--- config.mk ---
export PLATFORM = ihp-sg13g2
export DESIGN_NAME = fb_zoom_writer
export DESIGN_NICKNAME = d
export VERILOG_FILES = /design/src/rtl/fb_pkg.sv /design/src/rtl/fb_delay_line.sv /design/src/rtl/fb_zoom_writer.sv
export SDC_FILE = /design/constraint.sdc
export NUM_CORES = 1
export LEC_CHECK = 0
export BUFFER_PORTS_ARGS = -buffer_cell sg13g2_buf_4
export CAP_MARGIN = 20
export CELL_PAD_IN_SITES_DETAIL_PLACEMENT = 1
export CELL_PAD_IN_SITES_GLOBAL_PLACEMENT = 2
export CORE_MARGIN = 20
export CORE_UTILIZATION = 35
export CTS_CLUSTER_SIZE = 4
export DETAILED_ROUTE_END_ITERATION = 12
export PLACE_DENSITY_LB_ADDON = 0.25
export SYNTH_ARGS = -nofsm -noshare
export SYNTH_HDL_FRONTEND = slang
export SYNTH_HIERARCHICAL = 1
export SYNTH_SLANG_ARGS = --single-unit
--- constraint.sdc ---
create_clock -name i_clk -period 2 [get_ports i_clk]
set_input_delay 0.4 -clock i_clk [delete_from_list [all_inputs] [get_ports i_clk]]
set_output_delay 0.4 -clock i_clk [all_outputs]
set_load 0.005 [all_outputs]
--- src/rtl/fb_pkg.sv ---
// Shared definitions for the zoom framebuffer writer: default geometry,
// FSM state encoding and zoom mode encoding.
package fb_pkg;

  localparam int FB_IMG_W   = 160;
  localparam int FB_IMG_H   = 120;
  localparam int FB_ADDR_W  = 19;
  localparam int FB_COORD_W = 12;
  localparam int FB_DATA_W  = 8;

  typedef enum logic [1:0] {
    ST_IDLE  = 2'd0,
    ST_RUN   = 2'd1,
    ST_DRAIN = 2'd2,
    ST_DONE  = 2'd3
  } fb_state_t;

  typedef enum logic {
    MODE_1X = 1'b0,
    MODE_2X = 1'b1
  } fb_mode_t;

  // A new fill may only begin from a quiescent state.
  function automatic logic fb_can_start(fb_state_t s);
    return (s == ST_IDLE) || (s == ST_DONE);
  endfunction

endpackage

--- src/rtl/fb_delay_line.sv ---
// Delays the write strobe and destination address to line up with the ROM's
// read latency, and qualifies the ROM data with the delayed strobe.
module fb_delay_line
  import fb_pkg::*;
#(
  parameter int DEPTH = 1,
  parameter int AW    = FB_ADDR_W,
  parameter int DW    = FB_DATA_W
) (
  input  logic          i_clk,
  input  logic          i_rst_n,
  input  logic          i_valid,
  input  logic [AW-1:0] i_addr,
  input  logic [DW-1:0] i_data,
  output logic          o_valid,
  output logic [AW-1:0] o_addr,
  output logic [DW-1:0] o_data
);

  logic [DEPTH-1:0]         r_valid;
  logic [DEPTH-1:0][AW-1:0] r_addr;

  always_ff @(posedge i_clk or negedge i_rst_n) begin
    if (!i_rst_n) begin
      r_valid <= '0;
      r_addr  <= '0;
    end else begin
      r_valid[0] <= i_valid;
      r_addr[0]  <= i_addr;
      for (int i = 1; i < DEPTH; i++) begin
        r_valid[i] <= r_valid[i-1];
        r_addr[i]  <= r_addr[i-1];
      end
    end
  end

  assign o_valid = r_valid[DEPTH-1];
  assign o_addr  = r_addr[DEPTH-1];
  // The ROM itself supplies the data delay; only gate it to the valid window.
  assign o_data  = r_valid[DEPTH-1] ? i_data : '0;

endmodule

--- src/rtl/fb_zoom_writer.sv ---
// Fills a framebuffer from a source ROM at 1x or 2x nearest-neighbour zoom,
// one destination pixel per clock, using only incremental address counters.
module fb_zoom_writer
  import fb_pkg::*;
#(
  parameter int IMG_W   = FB_IMG_W,
  parameter int IMG_H   = FB_IMG_H,
  parameter int ADDR_W  = FB_ADDR_W,
  parameter int ROM_LAT = 1
) (
  input  logic              i_clk,
  input  logic              i_rst_n,
  input  logic              i_start,
  input  logic              i_switch,
  output logic [ADDR_W-1:0] o_rom_addr,
  input  logic [7:0]        i_rom_data,
  output logic [ADDR_W-1:0] o_ram_wraddr,
  output logic [7:0]        o_ram_data,
  output logic              o_ram_wren,
  output logic              o_busy,
  output logic              o_done
);

  localparam logic [FB_COORD_W-1:0] L_DW1_M1   = FB_COORD_W'(IMG_W - 1);
  localparam logic [FB_COORD_W-1:0] L_DH1_M1   = FB_COORD_W'(IMG_H - 1);
  localparam logic [FB_COORD_W-1:0] L_DW2_M1   = FB_COORD_W'(2 * IMG_W - 1);
  localparam logic [FB_COORD_W-1:0] L_DH2_M1   = FB_COORD_W'(2 * IMG_H - 1);
  localparam logic [FB_COORD_W-1:0] L_ONE_C    = FB_COORD_W'(1);
  localparam logic [ADDR_W-1:0]     L_ONE_A    = ADDR_W'(1);
  localparam logic [ADDR_W-1:0]     L_ROW_STEP = ADDR_W'(IMG_W);
  localparam logic [1:0]            L_DRAIN_LAST = 2'(ROM_LAT - 1);

  fb_state_t               r_state;
  fb_state_t               w_state_next;
  fb_mode_t                r_mode;
  logic [FB_COORD_W-1:0]   r_dx;
  logic [FB_COORD_W-1:0]   r_dy;
  logic                    r_xph;
  logic                    r_yph;
  logic [ADDR_W-1:0]       r_sx;
  logic [ADDR_W-1:0]       r_row_base;
  logic [ADDR_W-1:0]       r_dst_addr;
  logic [1:0]              r_drain_cnt;

  logic                    w_zoom;
  logic [FB_COORD_W-1:0]   w_dw_m1;
  logic [FB_COORD_W-1:0]   w_dh_m1;
  logic                    w_last_x;
  logic                    w_last_pix;
  logic                    w_issue;
  logic                    w_accept;

  assign w_zoom     = (r_mode == MODE_2X);
  assign w_dw_m1    = w_zoom ? L_DW2_M1 : L_DW1_M1;
  assign w_dh_m1    = w_zoom ? L_DH2_M1 : L_DH1_M1;
  assign w_last_x   = (r_dx == w_dw_m1);
  assign w_last_pix = w_last_x && (r_dy == w_dh_m1);
  assign w_issue    = (r_state == ST_RUN);
  assign w_accept   = i_start && fb_can_start(r_state);

  always_ff @(posedge i_clk or negedge i_rst_n) begin
    if (!i_rst_n) begin
      r_state <= ST_IDLE;
    end else begin
      r_state <= w_state_next;
    end
  end

  always_comb begin
    w_state_next = r_state;
    case (r_state)
      ST_IDLE:  if (i_start) w_state_next = ST_RUN;
      ST_RUN:   if (w_last_pix) w_state_next = ST_DRAIN;
      ST_DRAIN: if (r_drain_cnt == L_DRAIN_LAST) w_state_next = ST_DONE;
      ST_DONE:  if (i_start) w_state_next = ST_RUN;
      default:  w_state_next = ST_IDLE;
    endcase
  end

  always_ff @(posedge i_clk or negedge i_rst_n) begin
    if (!i_rst_n) begin
      r_drain_cnt <= '0;
    end else if (r_state == ST_DRAIN) begin
      r_drain_cnt <= r_drain_cnt + 2'd1;
    end else begin
      r_drain_cnt <= '0;
    end
  end

  // Phase bits mark the second copy of a replicated column/row in 2x mode;
  // the source column/row only advances after that second copy.
  always_ff @(posedge i_clk or negedge i_rst_n) begin
    if (!i_rst_n) begin
      r_mode     <= MODE_1X;
      r_dx       <= '0;
      r_dy       <= '0;
      r_xph      <= 1'b0;
      r_yph      <= 1'b0;
      r_sx       <= '0;
      r_row_base <= '0;
      r_dst_addr <= '0;
    end else if (w_accept) begin
      r_mode     <= fb_mode_t'(i_switch);
      r_dx       <= '0;
      r_dy       <= '0;
      r_xph      <= 1'b0;
      r_yph      <= 1'b0;
      r_sx       <= '0;
      r_row_base <= '0;
      r_dst_addr <= '0;
    end else if (w_issue) begin
      r_dst_addr <= r_dst_addr + L_ONE_A;
      if (w_last_x) begin
        r_dx  <= '0;
        r_sx  <= '0;
        r_xph <= 1'b0;
        r_dy  <= r_dy + L_ONE_C;
        r_yph <= w_zoom & ~r_yph;
        if (!w_zoom || r_yph) begin
          r_row_base <= r_row_base + L_ROW_STEP;
        end
      end else begin
        r_dx  <= r_dx + L_ONE_C;
        r_xph <= w_zoom & ~r_xph;
        if (!w_zoom || r_xph) begin
          r_sx <= r_sx + L_ONE_A;
        end
      end
    end
  end

  assign o_rom_addr = w_issue ? (r_row_base + r_sx) : '0;
  assign o_busy     = (r_state == ST_RUN) || (r_state == ST_DRAIN);
  assign o_done     = (r_state == ST_DONE);

  fb_delay_line #(
    .DEPTH (ROM_LAT),
    .AW    (ADDR_W),
    .DW    (8)
  ) u_delay (
    .i_clk   (i_clk),
    .i_rst_n (i_rst_n),
    .i_valid (w_issue),
    .i_addr  (r_dst_addr),
    .i_data  (i_rom_data),
    .o_valid (o_ram_wren),
    .o_addr  (o_ram_wraddr),
    .o_data  (o_ram_data)
  );

endmodule

--- ihp-sg13g2_excerpts/config.mk ---
# From ihp-sg13g2/config.mk (excerpt)
# A value set with ?= is a default, which the design's own settings replace.
export DONT_USE_CELLS += \
sg13g2_lgcp_1 \
sg13g2_sighold \
sg13g2_slgcp_1 \
sg13g2_dfrbp_2
export CORE_MARGIN ?= 17.5
export PLACE_DENSITY ?= 0.65
export MIN_ROUTING_LAYER    ?= Metal2
export MAX_ROUTING_LAYER    ?= Metal5
--- ihp-sg13g2_excerpts/tech.lef ---
# From ihp-sg13g2/lef/sg13g2_tech.lef (excerpt)
LAYER Metal1
  TYPE ROUTING ;
  DIRECTION HORIZONTAL ;
  PITCH 0.42 ;
  WIDTH 0.16 ;
END Metal1
LAYER Metal2
  TYPE ROUTING ;
  DIRECTION VERTICAL ;
  PITCH 0.48 ;
  WIDTH 0.20 ;
END Metal2
LAYER Metal3
  TYPE ROUTING ;
  DIRECTION HORIZONTAL ;
  PITCH 0.42 ;
  WIDTH 0.20 ;
END Metal3
LAYER Metal4
  TYPE ROUTING ;
  DIRECTION VERTICAL ;
  PITCH 0.48 ;
  WIDTH 0.20 ;
END Metal4
LAYER Metal5
  TYPE ROUTING ;
  DIRECTION HORIZONTAL ;
  PITCH 0.42 ;
  WIDTH 0.20 ;
END Metal5
# From ihp-sg13g2/lef/sg13g2_stdcell.lef (excerpt)
SITE CoreSite
  CLASS CORE ;
  SIZE 0.48 BY 3.78 ;
END CoreSite
--- ihp-sg13g2_excerpts/setRC.tcl ---
# From ihp-sg13g2/setRC.tcl (excerpt)
# kohm/um and pF/um, for estimates until the routed wires are extracted.
set_layer_rc -layer Metal2 -resistance 2.53519E-03 -capacitance 1.69121E-04
set_layer_rc -layer Metal3 -resistance 1.54329E-03 -capacitance 1.82832E-04
set_layer_rc -layer Metal4 -resistance 6.31424E-04 -capacitance 1.66454E-04
set_layer_rc -layer Metal5 -resistance 6.84051E-04 -capacitance 8.57431E-05
set_wire_rc -signal -resistance 2.07259E-03 -capacitance 1.73072E-04
set_wire_rc -clock -resistance 2.48603E-03 -capacitance 1.44812E-04
--- ihp-sg13g2_excerpts/cells.lib ---
/* Excerpt of the cell library that the flow read, with its values unchanged. Cells: for some kinds
   of gate, the type with the most total area after synthesis (run 1). It also covers part of the
   worst setup path after layout (run 1). Delay tables are given for some arcs of that path, cut to
   the rows and columns near its slews and loads. Of an arc's conditions, only those that set its
   delay on the path are kept. The other tables are samples, cut to their first index points.
   Everything else is left out. */
/* ihp-sg13g2/lib/sg13g2_stdcell_typ_1p20V_25C.lib */
library (sg13g2_stdcell_typ_1p20V_25C) {
  delay_model : table_lookup;
  capacitive_load_unit (1,pf);
  leakage_power_unit : "1pW";
  time_unit : "1ns";
  voltage_unit : "1V";
  nom_temperature : 25;
  nom_voltage : 1.2;
  operating_conditions (sg13g2_stdcell_typ_1p20V_25C) {
    process : 1;
    temperature : 25;
    voltage : 1.2;
  }
  power_lut_template (POWER_7x7ds1) {
    variable_1 : input_transition_time;
    variable_2 : total_output_net_capacitance;
  }
  lu_table_template (TIMING_DELAY_7x7ds1) {
    variable_1 : input_net_transition;
    variable_2 : total_output_net_capacitance;
  }
  power_lut_template (passive_POWER_7x1ds1) {
    variable_1 : input_transition_time;
  }
  cell (sg13g2_a21o_1) {
    area : 12.7008;
    pin (X) {
      direction : "output";
      function : "((A1*A2)+B1)";
      timing () {
        related_pin : "A2";
        timing_sense : positive_unate;
        timing_type : combinational;
        when : "!B1";
        cell_rise (TIMING_DELAY_7x7ds1) {
          index_1 ("0.0186, 0.0966");
          index_2 ("0.001, 0.0234");
          values ( \
            "0.0846909, 0.155278", \
            "0.117911, 0.188922" \
          );
        }
      }
    }
    pin (A1) {
      direction : "input";
      capacitance : 0.00271758;
    }
    pin (A2) {
      direction : "input";
      capacitance : 0.00280734;
    }
    pin (B1) {
      direction : "input";
      capacitance : 0.00263163;
    }
  }
  cell (sg13g2_and2_1) {
    area : 9.072;
    pin (X) {
      direction : "output";
      function : "(A*B)";
      timing () {
        related_pin : "A";
        timing_sense : positive_unate;
        timing_type : combinational;
        cell_fall (TIMING_DELAY_7x7ds1) {
          index_1 ("0.0186, 0.0966");
          index_2 ("0.001, 0.0234");
          values ( \
            "0.0563805, 0.112298", \
            "0.0899375, 0.147249" \
          );
        }
      }
    }
    pin (A) {
      direction : "input";
      capacitance : 0.00254256;
    }
    pin (B) {
      direction : "input";
      capacitance : 0.00253612;
    }
  }
  cell (sg13g2_buf_4) {
    area : 14.5152;
    pin (X) {
      direction : "output";
      function : "A";
      timing () {
        related_pin : "A";
        timing_sense : positive_unate;
        timing_type : combinational;
        cell_fall (TIMING_DELAY_7x7ds1) {
          index_1 ("0.0186, 0.0966");
          index_2 ("0.001, 0.0936");
          values ( \
            "0.0624446, 0.126646", \
            "0.0998451, 0.165055" \
          );
        }
      }
    }
    pin (A) {
      direction : "input";
      capacitance : 0.00370215;
    }
  }
  cell (sg13g2_dfrbpq_1) {
    area : 48.9888;
    cell_leakage_power : 510.516;
    pin (Q) {
      direction : "output";
      function : "IQ";
    }
    pin (CLK) {
      direction : "input";
      capacitance : 0.00276968;
      internal_power () {
        rise_power (passive_POWER_7x1ds1) {
          index_1 ("0.0186, 0.0966");
          values ( \
            "0.0110468, 0.0106605" \
          );
        }
      }
    }
    pin (D) {
      direction : "input";
      capacitance : 0.00141962;
    }
    pin (RESET_B) {
      direction : "input";
      capacitance : 0.00508666;
    }
    ff (IQ,IQN) {
      clear : "RESET_B'";
      clocked_on : "CLK";
      next_state : "D";
    }
  }
  cell (sg13g2_dfrbpq_2) {
    area : 50.8032;
    pin (Q) {
      direction : "output";
      function : "IQ";
      timing () {
        related_pin : "CLK";
        timing_sense : non_unate;
        timing_type : rising_edge;
        cell_fall (TIMING_DELAY_7x7ds1) {
          index_1 ("0.0186, 0.0966");
          index_2 ("0.001, 0.0468");
          values ( \
            "0.166796, 0.229169", \
            "0.204373, 0.266674" \
          );
        }
      }
    }
    pin (CLK) {
      direction : "input";
      capacitance : 0.00277906;
    }
    pin (D) {
      direction : "input";
      capacitance : 0.00142328;
    }
    pin (RESET_B) {
      direction : "input";
      capacitance : 0.00513072;
    }
    ff (IQ,IQN) {
      clear : "RESET_B'";
      clocked_on : "CLK";
      next_state : "D";
    }
  }
  cell (sg13g2_mux2_1) {
    area : 18.144;
    pin (X) {
      direction : "output";
      function : "(!S*A0)+(S*A1)";
      timing () {
        related_pin : "S";
        timing_sense : negative_unate;
        timing_type : combinational;
        when : "(A0 * !A1)";
        cell_fall (TIMING_DELAY_7x7ds1) {
          index_1 ("0.0966, 0.174, 0.3294");
          index_2 ("0.001, 0.0234");
          values ( \
            "0.171992, 0.237997", \
            "0.193266, 0.259153", \
            "0.223782, 0.289763" \
          );
        }
      }
    }
    pin (A0) {
      direction : "input";
      capacitance : 0.00278055;
    }
    pin (A1) {
      direction : "input";
      capacitance : 0.00288461;
    }
    pin (S) {
      direction : "input";
      capacitance : 0.00505031;
    }
  }
  cell (sg13g2_nor2_1) {
    area : 7.2576;
    cell_leakage_power : 82.9235;
    pin (Y) {
      direction : "output";
      function : "!(A+B)";
      internal_power () {
        related_pin : "B";
        rise_power (POWER_7x7ds1) {
          index_1 ("0.0186, 0.0966, 0.174");
          index_2 ("0.001, 0.0234");
          values ( \
            "0.00214703, 0.00254861", \
            "0.00206685, 0.00230515", \
            "0.00221496, 0.00228389" \
          );
        }
      }
    }
    pin (A) {
      direction : "input";
      capacitance : 0.00304068;
    }
    pin (B) {
      direction : "input";
      capacitance : 0.00291906;
    }
  }
  cell (sg13g2_o21ai_1) {
    area : 9.072;
    pin (Y) {
      direction : "output";
      function : "!((A1+A2)*B1)";
      timing () {
        related_pin : "A2";
        timing_sense : negative_unate;
        timing_type : combinational;
        cell_fall (TIMING_DELAY_7x7ds1) {
          index_1 ("0.0186, 0.0966, 0.174");
          index_2 ("0.001, 0.0234, 0.039");
          values ( \
            "0.0393224, 0.133673, 0.19786", \
            "0.0625656, 0.168741, 0.233757", \
            "0.0752713, 0.197652, 0.26575" \
          );
        }
      }
    }
    pin (A1) {
      direction : "input";
      capacitance : 0.00337155;
    }
    pin (A2) {
      direction : "input";
      capacitance : 0.0033406;
    }
    pin (B1) {
      direction : "input";
      capacitance : 0.00320963;
    }
  }
  cell (sg13g2_or2_1) {
    area : 9.072;
    pin (X) {
      direction : "output";
      function : "(A+B)";
      timing () {
        related_pin : "B";
        timing_sense : positive_unate;
        timing_type : combinational;
        cell_fall (TIMING_DELAY_7x7ds1) {
          index_1 ("0.0186, 0.0966");
          index_2 ("0.001, 0.0234");
          values ( \
            "0.0860163, 0.150795", \
            "0.117977, 0.183621" \
          );
        }
      }
    }
    pin (A) {
      direction : "input";
      capacitance : 0.00246875;
    }
    pin (B) {
      direction : "input";
      capacitance : 0.00229712;
    }
  }
  cell (sg13g2_xnor2_1) {
    area : 14.5152;
    cell_leakage_power : 194.767;
    pin (Y) {
      direction : "output";
      function : "!(A^B)";
    }
    pin (A) {
      direction : "input";
      capacitance : 0.00562179;
    }
    pin (B) {
      direction : "input";
      capacitance : 0.00508831;
    }
  }
}
Word-level counts from Yosys, hierarchy flattened --
Index checks and enable logic that the tools add are counted. Widths: inputs -> output; s select.
Storage, ports and cells: flip-flop bits (word level) 108, input bits 12, output and inout port bits 49, word-level logic and storage cells 80
Operators by class: add/sub/neg operators 7, eq/ne operators 8, mux-type cells 31, bitwise gates (word level) 4, reduce and logical (&&, ||, !) cells 18
Operator list (count):
- $mux 19 | 11
- $mux 12 | 6
- $add 19x1->19 const B | 2
- $add 12x1->12 const B | 2
- $add 19x19->19 | 1
- $add 19x8->19 const B | 1
- $mux 8 | 2
- $eq 12x8->1 | 1
- $eq 12x9->1 | 1
- $mux 9 | 1
- $mux 2 | 4
- $mux 1 | 6
- $pmux 2 s3 | 1
- $reduce_and 3->1 | 2
- $reduce_bool 2->1 | 3
- $eq 2x2->1 const B | 2
- $logic_not 2->1 | 2
- $logic_or 1x1->1 | 4
- $ne 2x2->1 const B | 2
- $reduce_and 2->1 | 2
- $reduce_bool 3->1 | 1
- $add 2x1->2 const B | 1
- $and 1x1->1 | 2
- $eq 2x1->1 const B | 1
- 5 further kinds | 7

Depth between registers and ports, before layout --
Gate-level depths: netlist (run 1).
depth after elaboration 6, depth in mapped cells 13, mapped depth without buffers 11

By module --
Netlist (run 1), hierarchy kept.
By module, submodules not included:
- fb_zoom_writer | instances 1, cells each 568, area an instance 8667.2 um2, sequential area each 4066.1 um2
- fb_delay_line | instances 1, cells each 28, area an instance 1052.4 um2, sequential area each 979.8 um2

Least setup slack after synthesis (run 1) --
Ideal clock, no wire load.
path type reg-to-output, start point register r_sx[6], end point output port o_rom_addr[17], data arrival time 1612 ps, required time 1600 ps, setup slack -12 ps, stages on the path, launching flop included 11, buffers on the path 1, path through dfrbpq_1 > buf_1 > nor2_1 > o21ai_1 > a221oi_1 > a21o_1 > a22oi_1 > a221oi_1 > o21ai_1 > a21oi_1 > mux2_1
Between the ends: word-level cells in the longest chain between the ends 2
RTL lines:
- start: declaration | line fb_zoom_writer.sv:40 | logic [ADDR_W-1:0] r_sx;
- start signal: assignment | line fb_zoom_writer.sv:126 | r_sx <= r_sx + L_ONE_A;
- $add 19x19->19 | line fb_zoom_writer.sv:132 | assign o_rom_addr = w_issue ? (r_row_base + r_sx) : '0;
- $mux 19 | line fb_zoom_writer.sv:132
- end: declaration | line fb_zoom_writer.sv:15 | output logic [ADDR_W-1:0] o_rom_addr,
No other way between the ends.

Worst setup path in the final report (run 1) --
start point register r_row_base[7], end point output port o_rom_addr[17]
Between the ends: word-level cells in the longest chain between the ends 2
RTL lines:
- start: declaration | line fb_zoom_writer.sv:41 | logic [ADDR_W-1:0] r_row_base;
- start signal: assignment | line fb_zoom_writer.sv:120 | r_row_base <= r_row_base + L_ROW_STEP;
- $add 19x19->19 | line fb_zoom_writer.sv:132
- $mux 19 | line fb_zoom_writer.sv:132
No other way between the ends.

Cells and area after synthesis (run 1), for the excerpt's cell types --
Cells by type:
- dfrbpq_1 | count 103, total area 5045.8 um2
- nor2_1 | count 84, total area 609.6 um2
- xnor2_1 | count 40, total area 580.6 um2
- o21ai_1 | count 61, total area 553.4 um2
- and2_1 | count 34, total area 308.4 um2
- mux2_1 | count 7, total area 127.0 um2
- a21o_1 | count 7, total area 88.9 um2
- or2_1 | count 8, total area 72.6 um2
- other types (20) | count 252, total area 2333.2 um2
- all cells | count 596, total area 9719.6 um2

Cell delays on the worst setup path of the routed design (run 1) --
Loads are pin plus wire capacitance. Wire resistance can move a delay away from a plain table lookup.
Launch: path type reg-to-output, launch clock arrival 0.2931 ns
Arcs:
- dfrbpq_2 | timing arc CLK->Q, edges rise->fall, input wire delay 0.0000 ns, input transition 0.0302 ns, load 0.0210 pF, arc delay 0.1994 ns
- or2_1 | timing arc B->X, edges fall->fall, input wire delay 0.0005 ns, input transition 0.0449 ns, load 0.0206 pF, arc delay 0.1533 ns
- and2_1 | timing arc A->X, edges fall->fall, input wire delay 0.0004 ns, input transition 0.0804 ns, load 0.0087 pF, arc delay 0.1024 ns
- a221oi_1 | timing arc B2->Y, edges fall->rise, input wire delay 0.0001 ns, input transition 0.0374 ns, load 0.0092 pF, arc delay 0.1873 ns
- buf_2 | timing arc A->X, edges rise->rise, input wire delay 0.0002 ns, input transition 0.1774 ns, load 0.0131 pF, arc delay 0.1377 ns
- a21o_1 | timing arc A2->X, edges rise->rise, input wire delay 0.0002 ns, input transition 0.0432 ns, load 0.0086 pF, arc delay 0.1190 ns
- a22oi_1 | timing arc A2->Y, edges rise->fall, input wire delay 0.0001 ns, input transition 0.0501 ns, load 0.0069 pF, arc delay 0.0862 ns
- a221oi_1 | timing arc A1->Y, edges fall->rise, input wire delay 0.0001 ns, input transition 0.0762 ns, load 0.0050 pF, arc delay 0.1635 ns
- buf_2 | timing arc A->X, edges rise->rise, input wire delay 0.0001 ns, input transition 0.1297 ns, load 0.0158 pF, arc delay 0.1270 ns
- o21ai_1 | timing arc A2->Y, edges rise->fall, input wire delay 0.0001 ns, input transition 0.0460 ns, load 0.0058 pF, arc delay 0.0688 ns
- a21oi_1 | timing arc A2->Y, edges fall->rise, input wire delay 0.0001 ns, input transition 0.0723 ns, load 0.0084 pF, arc delay 0.1190 ns
- mux2_1 | timing arc S->X, edges rise->fall, input wire delay 0.0001 ns, input transition 0.0968 ns, load 0.0046 pF, arc delay 0.1828 ns
- buf_4 | timing arc A->X, edges fall->fall, input wire delay 0.0000 ns, input transition 0.0398 ns, load 0.0078 pF, arc delay 0.0774 ns
End of the path: data arrival time 2.0192 ns, required time 1.6000 ns, setup slack -0.4192 ns

==> results.md, run 1 <==
* Placement Cell Area at 0.01079 sq mm
* Distinct cell type count after synthesis at 28
* # nets final at 737
* Max-fanout violation count at 1
* Dominant cell type by area after synthesis: dfrbpq_1
* CTS tree: built
* Switching Fraction at 21.49%
* Cell Area, Synth at 0.009720 sq mm
* Crit Path Category: reg2out
* FF-to-FF setup slack at 180 ps
* Synth Warn # at 4
* Area growth, synth to finish at 21.24%
* Final worst slack at -419.1 ps
* Global route overflow at 0
* Wire per inst at 25.98 microns
* Core ar. at 0.02699 sq mm
* Max frequency at 413.4 MHz
* Pleak at 952.8 nW
* Synth Instances at 596
* Worst Clk Skew at 10.87 ps
* Routability cong. at 0.4925
* Clk sinks at 103
* TritonRoute pass-1 iters at 4
* Worst-skew pair later-pin latency at 300 ps
* Flop pwr share at 53.6%
* Seq/Total Area, Yosys at 51.91%
* CP max FO at 4
* Nature of the critical path endpoint: output port
* Clk root buf: buf_8
* Port Buf Inserts at 60
* Max_slew headroom at 86.25%
* Worst vdd ir at 6156 uV
* Largest net degree at the start of global routing at 17
* CP delay by family, top: compound AO/OA/AOI/OAI gates
* First-iteration detailed-routing DRC count at 128
* Hold Vio Cnt, Final at 0
* Final ANT Viol Nets at 0
* Post-synth top flop: dfrbpq_1
* CP Data Required Time at 1600 ps
* Failing checks: max-fanout violations, negative setup slack
* Syn avg cell area at 16.31 sq um
* Setup-failing EPs final at 6
* N_diodes at 0
* Hold_ws at 209.0 ps
* Die width at 206.6 microns
* Vias in the first global route at 4658
* H-tree levels at 4
* Global-route wire length before repair at 30390 microns
* CP cell instances: or2_1 > and2_1 > a221oi_1 > buf_2 > a21o_1 > a22oi_1 > a221oi_1 > buf_2 > o21ai_1 > a21oi_1 > mux2_1 > buf_4
* Vias at 4248
* Psw at 1.304 mW
* DRC viols at 0
* Buf/Inv on CP at 3
* Clk pwr share at 30.2%
* Synthesized Nets at 608
* Arrival time worst endpoint at 2020 ps
* Share of the clock period used by the worst path at 121.0%
* Clock buffer depth at 2
* CP Launch Type: flip-flop
* Ranking of synthesized cells by area: dfrbpq_1 52%, nor2_1 6.3%, xnor2_1 6.0%
* Logic pwr share at 16.3%
* Slew @ Worst Pin at 344.7 ps
* Post-Place Worst Slack at -70.38 ps
* Initial Util at 36.01%
* Final HPWL from detailed placement at 14360 microns
* Number of core rows at 43
* Commonest cells after routing, fill and taps aside: 99 x dfrbpq_1, 89 x buf_1, 80 x nor2_1
* Worst path slowest cell: dfrbpq_2
* Initial antenna violation count at 0
* FILL cells at 1861
* Status: complete, but fails checks
* Slowest stage delay, CP at 200 ps
* Total power divided by cell area at 514.9 mW/mm^2
* Final wirelength at 19020 microns
* Min-Delay Path Class: reg2reg
* Aggregate global-route resource usage at 6.197%
* Fin area at 0.01178 sq mm
* CTS clk-pin slew, worst paths at 30 ps
* Most common cell after layout, fill and taps aside: dfrbpq_1
* Die area at 0.04270 sq mm
* Synth top area share at 51.91%
* Int Pwr at 4.763 mW
* N_taps at 0
* I/O pin count at 61
* CTS Buf Count at 17
* Vias per cell at 5.803
* RSZ-0062 raised after global routing: yes
* Period minus WS final at 2419 ps
* Max-Cap Viols at 0
* Ratio of cells with drive above 1 in the final layout at 13.52%
* Die height at 206.6 microns
* Synth Register Bits at 103
* Pins Over Slew Limit at 0
[kinds of logic after synthesis]
logic type	after synthesis	synth area share (%)
AO/OA/AOI/OAI	94	9.220
XOR/XNOR	62	9.259
buffers and inverters	70	5.078
flip-flops	103	51.91
multiplexers	7	1.307
AND/OR/NAND/NOR	260	23.22
[stage by stage]
stage / setup TNS [ps] / util, % / cells / power, mW
after detailed placement: -99.35 / 39.99 / 687 / 4.260
after global routing: -3129 / 43.66 / 732 / 6.344
after CTS: -2029 / 43.37 / 727 / 6.121
after global placement: -51.00 / 39.99 / 687 / 4.219
after floorplan: 0 / - / 596 / 3.774
final: -1783 / 43.66 / 732 / 6.068
[cells in the mapped netlist (2+ instances only)]
cell type,count
buf_1,39
and4_1,6
a21oi_1,20
a221oi_1,2
nand2_1,48
nand3_1,30
nor4_2,3
nand4_1,10
xnor2_1,40
nor2_1,84
mux2_1,7
buf_2,5
nand2b_1,10
inv_1,24
a22oi_1,4
o21ai_1,61
or4_1,4
nor2b_1,6
and3_1,7
nor3_1,9
and2_1,34
or2_1,8
a21o_1,7
dfrbpq_1,103
xor2_1,22
[cell type report]
cell class | count | area, sq um | share of cell area (%)
Sequential cell | 103 | 5053 | 42.88
Multi-Input combinational cell | 423 | 4209 | 35.72
Timing Repair Buffer | 155 | 1582 | 13.43
Clock buffer | 17 | 749.3 | 6.359
Inverter | 25 | 141.5 | 1.201
Clock inverter | 9 | 48.99 | 0.4157
[state kept, by name, summed over array words and instances (netlist names)]
name and count:
u_delay/o_valid 1, r_row_base 14, r_yph 1, r_dy 12
u_delay/o_addr 19, r_state 2, r_mode 1, r_dx 12
r_dst_addr 19, r_drain_cnt 2, r_xph 1, r_sx 19
[final timing paths]
kind	startpoint	endpoint	cells after the start
min	r_dst_addr[17]	u_delay/o_addr[17]	0
max	r_row_base[7]	o_rom_addr[17]	12
min in group asynchronous	i_rst_n	r_mode	1
max in group asynchronous	i_rst_n	r_sx[17]	3
max reg2reg	r_state[1]	r_dst_addr[18]	11
min reg2reg	r_dst_addr[17]	u_delay/o_addr[17]	0
[power groups by stage]
| stage | clock network, mW | logic (mW) | registers (mW) |
|---|---|---|---|
| finish | 1.83 | 0.987 | 3.25 |
| global placement | 0 | 0.952 | 3.27 |
| detailed placement | 0 | 0.982 | 3.28 |
| CTS | 1.88 | 0.991 | 3.25 |
| global route | 1.96 | 1.11 | 3.27 |
| floorplan | 0 | 0.553 | 3.22 |
[per-layer routing]
layer / GRT usage [%] / wire length (microns)
Metal5: 0 / 0
Metal4: 0 / 131
Metal3: 9.591 / 8070
Metal2: 15.90 / 10820
[repair_timing]
| item | CTS | global route |
|---|---|---|
| setup buffers | 14 | 14 |
| gates cloned | 0 | 0 |
| pin swaps | 6 | 15 |
| hold endpoints to repair | 0 | 0 |
| endpoints found under the setup margin | 6 | 31 |
| hold buffers | 0 | 0 |
| resized for setup | 5 | 6 |
Power figures use the tool's default switching activity.
==> inputs of run 2 (changes only) <==
==> constraint.sdc (replaced) <==
create_clock -name i_clk -period 2 [get_ports i_clk]
set_input_delay 0.2 -clock i_clk [delete_from_list [all_inputs] [get_ports i_clk]]
set_output_delay 0.2 -clock i_clk [all_outputs]
set_load 0.005 [all_outputs]
==> run 2 against run 1 <==
  * The run still ends with max-fanout violations, negative setup slack unresolved
  * Largest cell class unchanged
  * Critical path depth did not move
  * Register-to-register slack barely moved
  * Critical path type unchanged
  * Maximum frequency grew 13%
  * Combinational power is 0.8% lower
  * Non-clock buffer count decreased by 19
  * Global-route usage down 0.23 points
  * Wire length down 4.1%
  * Utilization fell by 0.56 points
  * Sequential share of layout area up 0.52 points
==> results.md, run 2 (synthesis results as in run 1) <==
* Min-Delay Path Class: in2reg
* First-iteration detailed-routing DRC count at 144
* CP max FO at 5
* Final ANT Viol Nets at 0
* N_diodes at 0
* Max frequency at 468.0 MHz
* CP Data Required Time at 1800 ps
* TritonRoute pass-1 iters at 4
* Slowest stage delay, CP at 200 ps
* Vias at 4197
* Crit Path Category: reg2out
* DR WL Metal4 at 167 microns
* Pleak at 967.2 nW
* Vias in the first global route at 4579
* Routability cong. at 0.4932
* Number of core rows at 43
* Largest net degree at the start of global routing at 17
* Aggregate global-route resource usage at 5.962%
* Worst vdd ir at 10400 uV
* RSZ-0062 raised after global routing: yes
* Final worst slack at -136.6 ps
* DRC viols at 0
* Hold Vio Cnt, Final at 0
* Setup-failing EPs final at 3
* Clock buffer depth at 2
* Die height at 206.6 microns
* CTS Buf Count at 17
* Status: complete, but fails checks
* Arrival time worst endpoint at 1940 ps
* FILL cells at 1844
* Slew @ Worst Pin at 350.3 ps
* CTS clk-pin slew, worst paths at 30 ps
* Post-CTS Hold Fix Bufs at 0
* CP Launch Type: flip-flop
* Port Buf Inserts at 60
* Hold_ws at 89.73 ps
* Most common cell after layout, fill and taps aside: dfrbpq_1
* Ratio of cells with drive above 1 in the final layout at 13.46%
* # nets final at 718
* Post-Place Worst Slack at 49.76 ps
* Max_slew headroom at 86.03%
* Pwr Total at 6.063 mW
* Clk sinks at 103
* Post-Route Utilization at 43.10%
* Vias per cell at 5.886
* Initial antenna violation count at 0
* Max-Cap Viols at 0
* Die area at 0.04270 sq mm
* Share of the clock period used by the worst path at 106.8%
* Worst Clk Skew at 12.50 ps
* Final wirelength at 18240 microns
* Placement Cell Area at 0.01071 sq mm
* WL Metal2 at 10060 microns
* Reg-to-reg critical path startpoint: r_dx[1]
* Worst path slowest cell: dfrbpq_2
* Metal3 wire len at 8016 microns
* CP delay by family, top: compound AO/OA/AOI/OAI gates
* Final HPWL from detailed placement at 14080 microns
* N_taps at 0
* Footprint of the multi-input gates at 0.004199 sq mm
* Initial Util at 36.01%
* Wire per inst at 25.59 microns
* Die width at 206.6 microns
* HP Start: i_switch
* Failing checks: max-fanout violations, negative setup slack
* Global-route wire length before repair at 29350 microns
* Period minus WS final at 2137 ps
* Core ar. at 0.02699 sq mm
* Nature of the critical path endpoint: output port
* Total power divided by cell area at 521.1 mW/mm^2
* Global route overflow at 0
* H-tree levels at 4
* CP cell instances: or2_1 > and2_1 > a221oi_1 > buf_2 > a21o_1 > a22oi_1 > a221oi_1 > buf_2 > o21ai_1 > a21oi_1 > mux2_1 > buf_4
* Max-fanout violation count at 1
* Buf/Inv on CP at 3
* Worst-skew pair later-pin latency at 310 ps
* Storage cell area at 0.005049 sq mm
* I/O pin count at 61
* Commonest cells after routing, fill and taps aside: 101 x dfrbpq_1, 83 x nor2_1, 68 x buf_1
* Crit. Startpoint: r_sx[7]
* Fin area at 0.01163 sq mm
* Pins Over Slew Limit at 0
* CTS tree: built
* Clk root buf: buf_8
* Area growth, synth to finish at 19.69%
run 2: changes by cell type in the layout (fill, tap and decap cells not counted):
cell and delta:
nand2b_1 +1, buf_2 +4, nand2b_2 -1, buf_1 -21, dfrbpq_1 +2, nor2_1 +3, nor2_2 -3, buf_4 -3
a21oi_2 +1, dfrbpq_2 -2, buf_8 +1, a21oi_1 -1
run 2: stage by stage:
stage,instances,setup TNS (ps)
after floorplan,596,0
after global placement,675,0
after detailed placement,675,0
after CTS,708,-202.4
after global routing,713,-984.7
final,713,-337.3
run 2: what timing repair did:
item	CTS	global route
pin swaps	7	13
setup endpoints to repair	4	6
resized for setup	4	3
setup buffers	7	5
gates cloned	0	0
run 2: layout make-up:
class	instances	share of cell area [%]
clock inverters	9	0.4211
flip-flops and latches	103	43.40
inverters	25	1.216
multi-input cells	423	36.09
clock buffers	17	6.441
repair buffers	136	12.43
run 2: final timing paths:
check,to,slack [ps],cells past startpoint
setup / recovery,o_rom_addr[17],-140,12
hold / removal,r_mode,90,2
setup reg to reg,r_row_base[18],190,9
hold reg to reg,u_delay/o_addr[17],200,0
max in group asynchronous,r_row_base[18],1260,4
min in group asynchronous,r_dx[6],110,1
run 2: worst register-to-register path, stage by stage, from the launching register on:
cell and delay, ps:
dfrbpq_1 200, and2_1 140, nand4_1 210, nor4_2 190
nand4_1 220, nor4_2 210, nand3_1 170, nor2_1 120
nand2_1 90, mux2_1 140
run 2: report_power, final:
part | internal, mW | switching (mW) | total [mW]
clock | 1.21 | 0.616 | 1.83
combinational | 0.433 | 0.547 | 0.979
sequential | 3.12 | 0.138 | 3.26
run 2: layer usage:
metal / share of wire (%) / track usage [%]
Metal4: 0.92 / 0
Metal5: 0 / 0
Metal3: 44 / 9.436
Metal2: 55 / 15.03
==> inputs of run 3 (changes only) <==
- SYNTH_HIERARCHICAL: 1 -> not set
==> run 3 against run 2 <==
  * The run still ends with max-fanout violations, negative setup slack unresolved
  * Power shrank 24%
  * Count of clock-buffer cells in the layout is the same
  * Via count grew 9.4%
  * Worst setup slack lost 40 ps
  * Sequential cell count is the same
  * Worst hold slack gained 4.5 ps
  * Sequential share of layout area shrank 1.5 points
  * Largest power group unchanged
  * Utilization grew 1.3 points
==> results.md, run 3 <==
* Hold endpoint: r_mode
* Slew @ Worst Pin at 270.6 ps
* Core ar. at 0.02723 sq mm
* Share of the clock period used by the worst path at 108.8%
* Final wirelength at 20010 microns
* Die width at 208.1 microns
* Failing checks: max-fanout violations, negative setup slack
* Distinct cell type count after synthesis at 34
* Max_slew headroom at 89.21%
* Ratio of cells with drive above 1 in the final layout at 16.42%
* Reg2reg end: r_dst_addr[18]
* HP Start: i_switch
* Syn avg cell area at 16.09 sq um
* Dominant cell type by area after synthesis: dfrbpq_1
* Vias in the first global route at 4851
* Count leader, synth: dfrbpq_1
* Global route overflow at 0
* Status: complete, but fails checks
* CTS tree: built
* Post-CTS Hold Fix Bufs at 0
* Clk root buf: buf_8
* Min-Delay Path Class: in2reg
* Wire per inst at 26.50 microns
* Pwr Total at 4.577 mW
* Routability cong. at 0.4836
* Largest net degree at the start of global routing at 17
* Post-Place Worst Slack at -8.645 ps
* Arrival time worst endpoint at 1980 ps
* Vias per cell at 6.081
* Number of core rows at 43
* Synthesized Nets at 627
* Clock buffer depth at 2
* Synth Instances at 615
* RSZ-0062 raised after global routing: yes
* CP max FO at 6
* Final ANT Viol Nets at 0
* Hold path depth at 2
* Cell Count Post-Placement at 699
* Initial antenna violation count at 0
* Post-Route Utilization at 44.43%
* Post-synth top flop: dfrbpq_1
* H-tree levels at 4
* TritonRoute pass-1 iters at 4
* Hold Vio Cnt, Final at 0
* Nature of the critical path endpoint: output port
* FF-to-FF setup slack at 140 ps
* Placement Cell Area at 0.01093 sq mm
* Max-fanout violation count at 1
* Most common cell after layout, fill and taps aside: dfrbpq_1
* Reg-to-reg critical path startpoint: r_state[1]
* First-iteration detailed-routing DRC count at 169
* CTS Buf Count at 17
* Vias at 4591
* Seq/Total Area, Yosys at 50.99%
* Die height at 208.1 microns
* Worst vdd ir at 5798 uV
* Final worst slack at -176.7 ps
* Max frequency at 459.4 MHz
* N_diodes at 0
* Crit Path Category: reg2out
* Footprint of the multi-input gates at 0.004512 sq mm
* # nets final at 760
* Clk sinks at 103
* Ranking of synthesized cells by area: dfrbpq_1 51%, nor2_1 6.6%, o21ai_1 5.7%
* Total power divided by cell area at 378.4 mW/mm^2
* Initial Util at 36.34%
* I/O pin count at 61
* Worst Clk Skew at 11.62 ps
* Period minus WS final at 2177 ps
* Synth top cells by count: 103 x dfrbpq_1, 90 x nor2_1, 62 x o21ai_1
* FILL cells at 1875
* Storage cell area at 0.005064 sq mm
* Setup-failing EPs final at 5
* Aggregate global-route resource usage at 6.357%
* Worst-skew pair later-pin latency at 300 ps
* DRC viols at 0
* Max-Cap Viols at 0
* Final HPWL from detailed placement at 15310 microns
* CP Launch Type: flip-flop
* Synth Warn # at 1
* Commonest cells after routing, fill and taps aside: 93 x dfrbpq_1, 90 x buf_1, 86 x nor2_1
* Pleak at 951.1 nW
* Pins Over Slew Limit at 0
* CP Data Required Time at 1800 ps
* Reg2Reg Depth at 12
* N_taps at 0
* Cell Area, Synth at 0.009896 sq mm
* Port Buf Inserts at 60
* CTS clk-pin slew, worst paths at 30 ps
* Area growth, synth to finish at 22.24%
* Die area at 0.04332 sq mm
* Synth Register Bits at 103
* Fin area at 0.01210 sq mm
* Global-route wire length before repair at 31770 microns
* Synth top area share at 50.99%
* Non-Filler Instances at 755
==> run 3: final cells by class <==
class | instances | share of cell area (%)
inverters | 16 | 0.7350
flip-flops and latches | 103 | 41.86
clock inverters | 9 | 0.4050
repair buffers | 159 | 13.50
clock buffers | 17 | 6.195
multi-input cells | 451 | 37.30
==> run 3: metal layers <==
| metal | global-route usage [%] | up-vias | share of wire (%) | wire [microns] |
|---|---|---|---|---|
| Metal5 | 0 | - | 0 | 0 |
| Metal3 | 10.44 | 46 | 45 | 9021 |
| Metal1 | - | 2402 | - | - |
| Metal2 | 15.52 | 2143 | 54 | 10770 |
| Metal4 | 0 | 0 | 1.1 | 218 |
==> run 3: metrics by stage <==
stage	hold WS, ps	TNS [ps]
global placement	209.3	0
global route	75.37	-1553
detailed placement	209.5	-12.21
CTS	81.25	-751.9
floorplan	193.0	0
finish	94.23	-642.7
==> run 3: cell families after synthesis <==
group	synth area share, %
xor gates and xnor gates	9.094
and+or+nand+nor	24.61
AOI/OAI and AO/OA	9.496
DFF	50.99
muxes	1.467
buffers and inverters	4.346
==> run 3: where the power goes <==
part	switching [mW]	internal (mW)	total, mW
Clock	0.605	1.21	1.82
Combinational	0.0342	0.0252	0.0596
Sequential	0	2.70	2.70
==> run 3: repair_timing <==
item / 4_1_cts / 5_1_grt
setup buffers: 12 / 22
setup endpoints to repair: 5 / 8
resized for setup: 16 / 16
cloned: 0 / 0
pin swaps: 15 / 23
==> run 3: worst max-delay path, cell delays in order, from the launching register on <==
cell	delay, ps
dfrbpq_2	200
a22oi_1	130
nor3_2	90
nor3_2	120
a221oi_1	120
buf_2	110
and2_1	70
o21ai_1	130
nand4_1	120
o21ai_1	180
buf_1	120
xnor2_1	90
and2_1	120
buf_8	80
==> run 3: how the worst max path moves through the flow <==
stage	startpoint	end	slack, ps	cells past startpoint
2_1_floorplan	r_state[1]	r_dst_addr[18]	140	13
3_3_place_gp	r_row_base[6]	o_rom_addr[17]	60	12
3_5_place_dp	r_row_base[6]	o_rom_addr[18]	-9	11
4_1_cts	r_sx[5]	o_rom_addr[18]	-210	11
5_1_grt	r_row_base[6]	o_rom_addr[18]	-350	11
6_report	r_row_base[9]	o_rom_addr[16]	-180	13
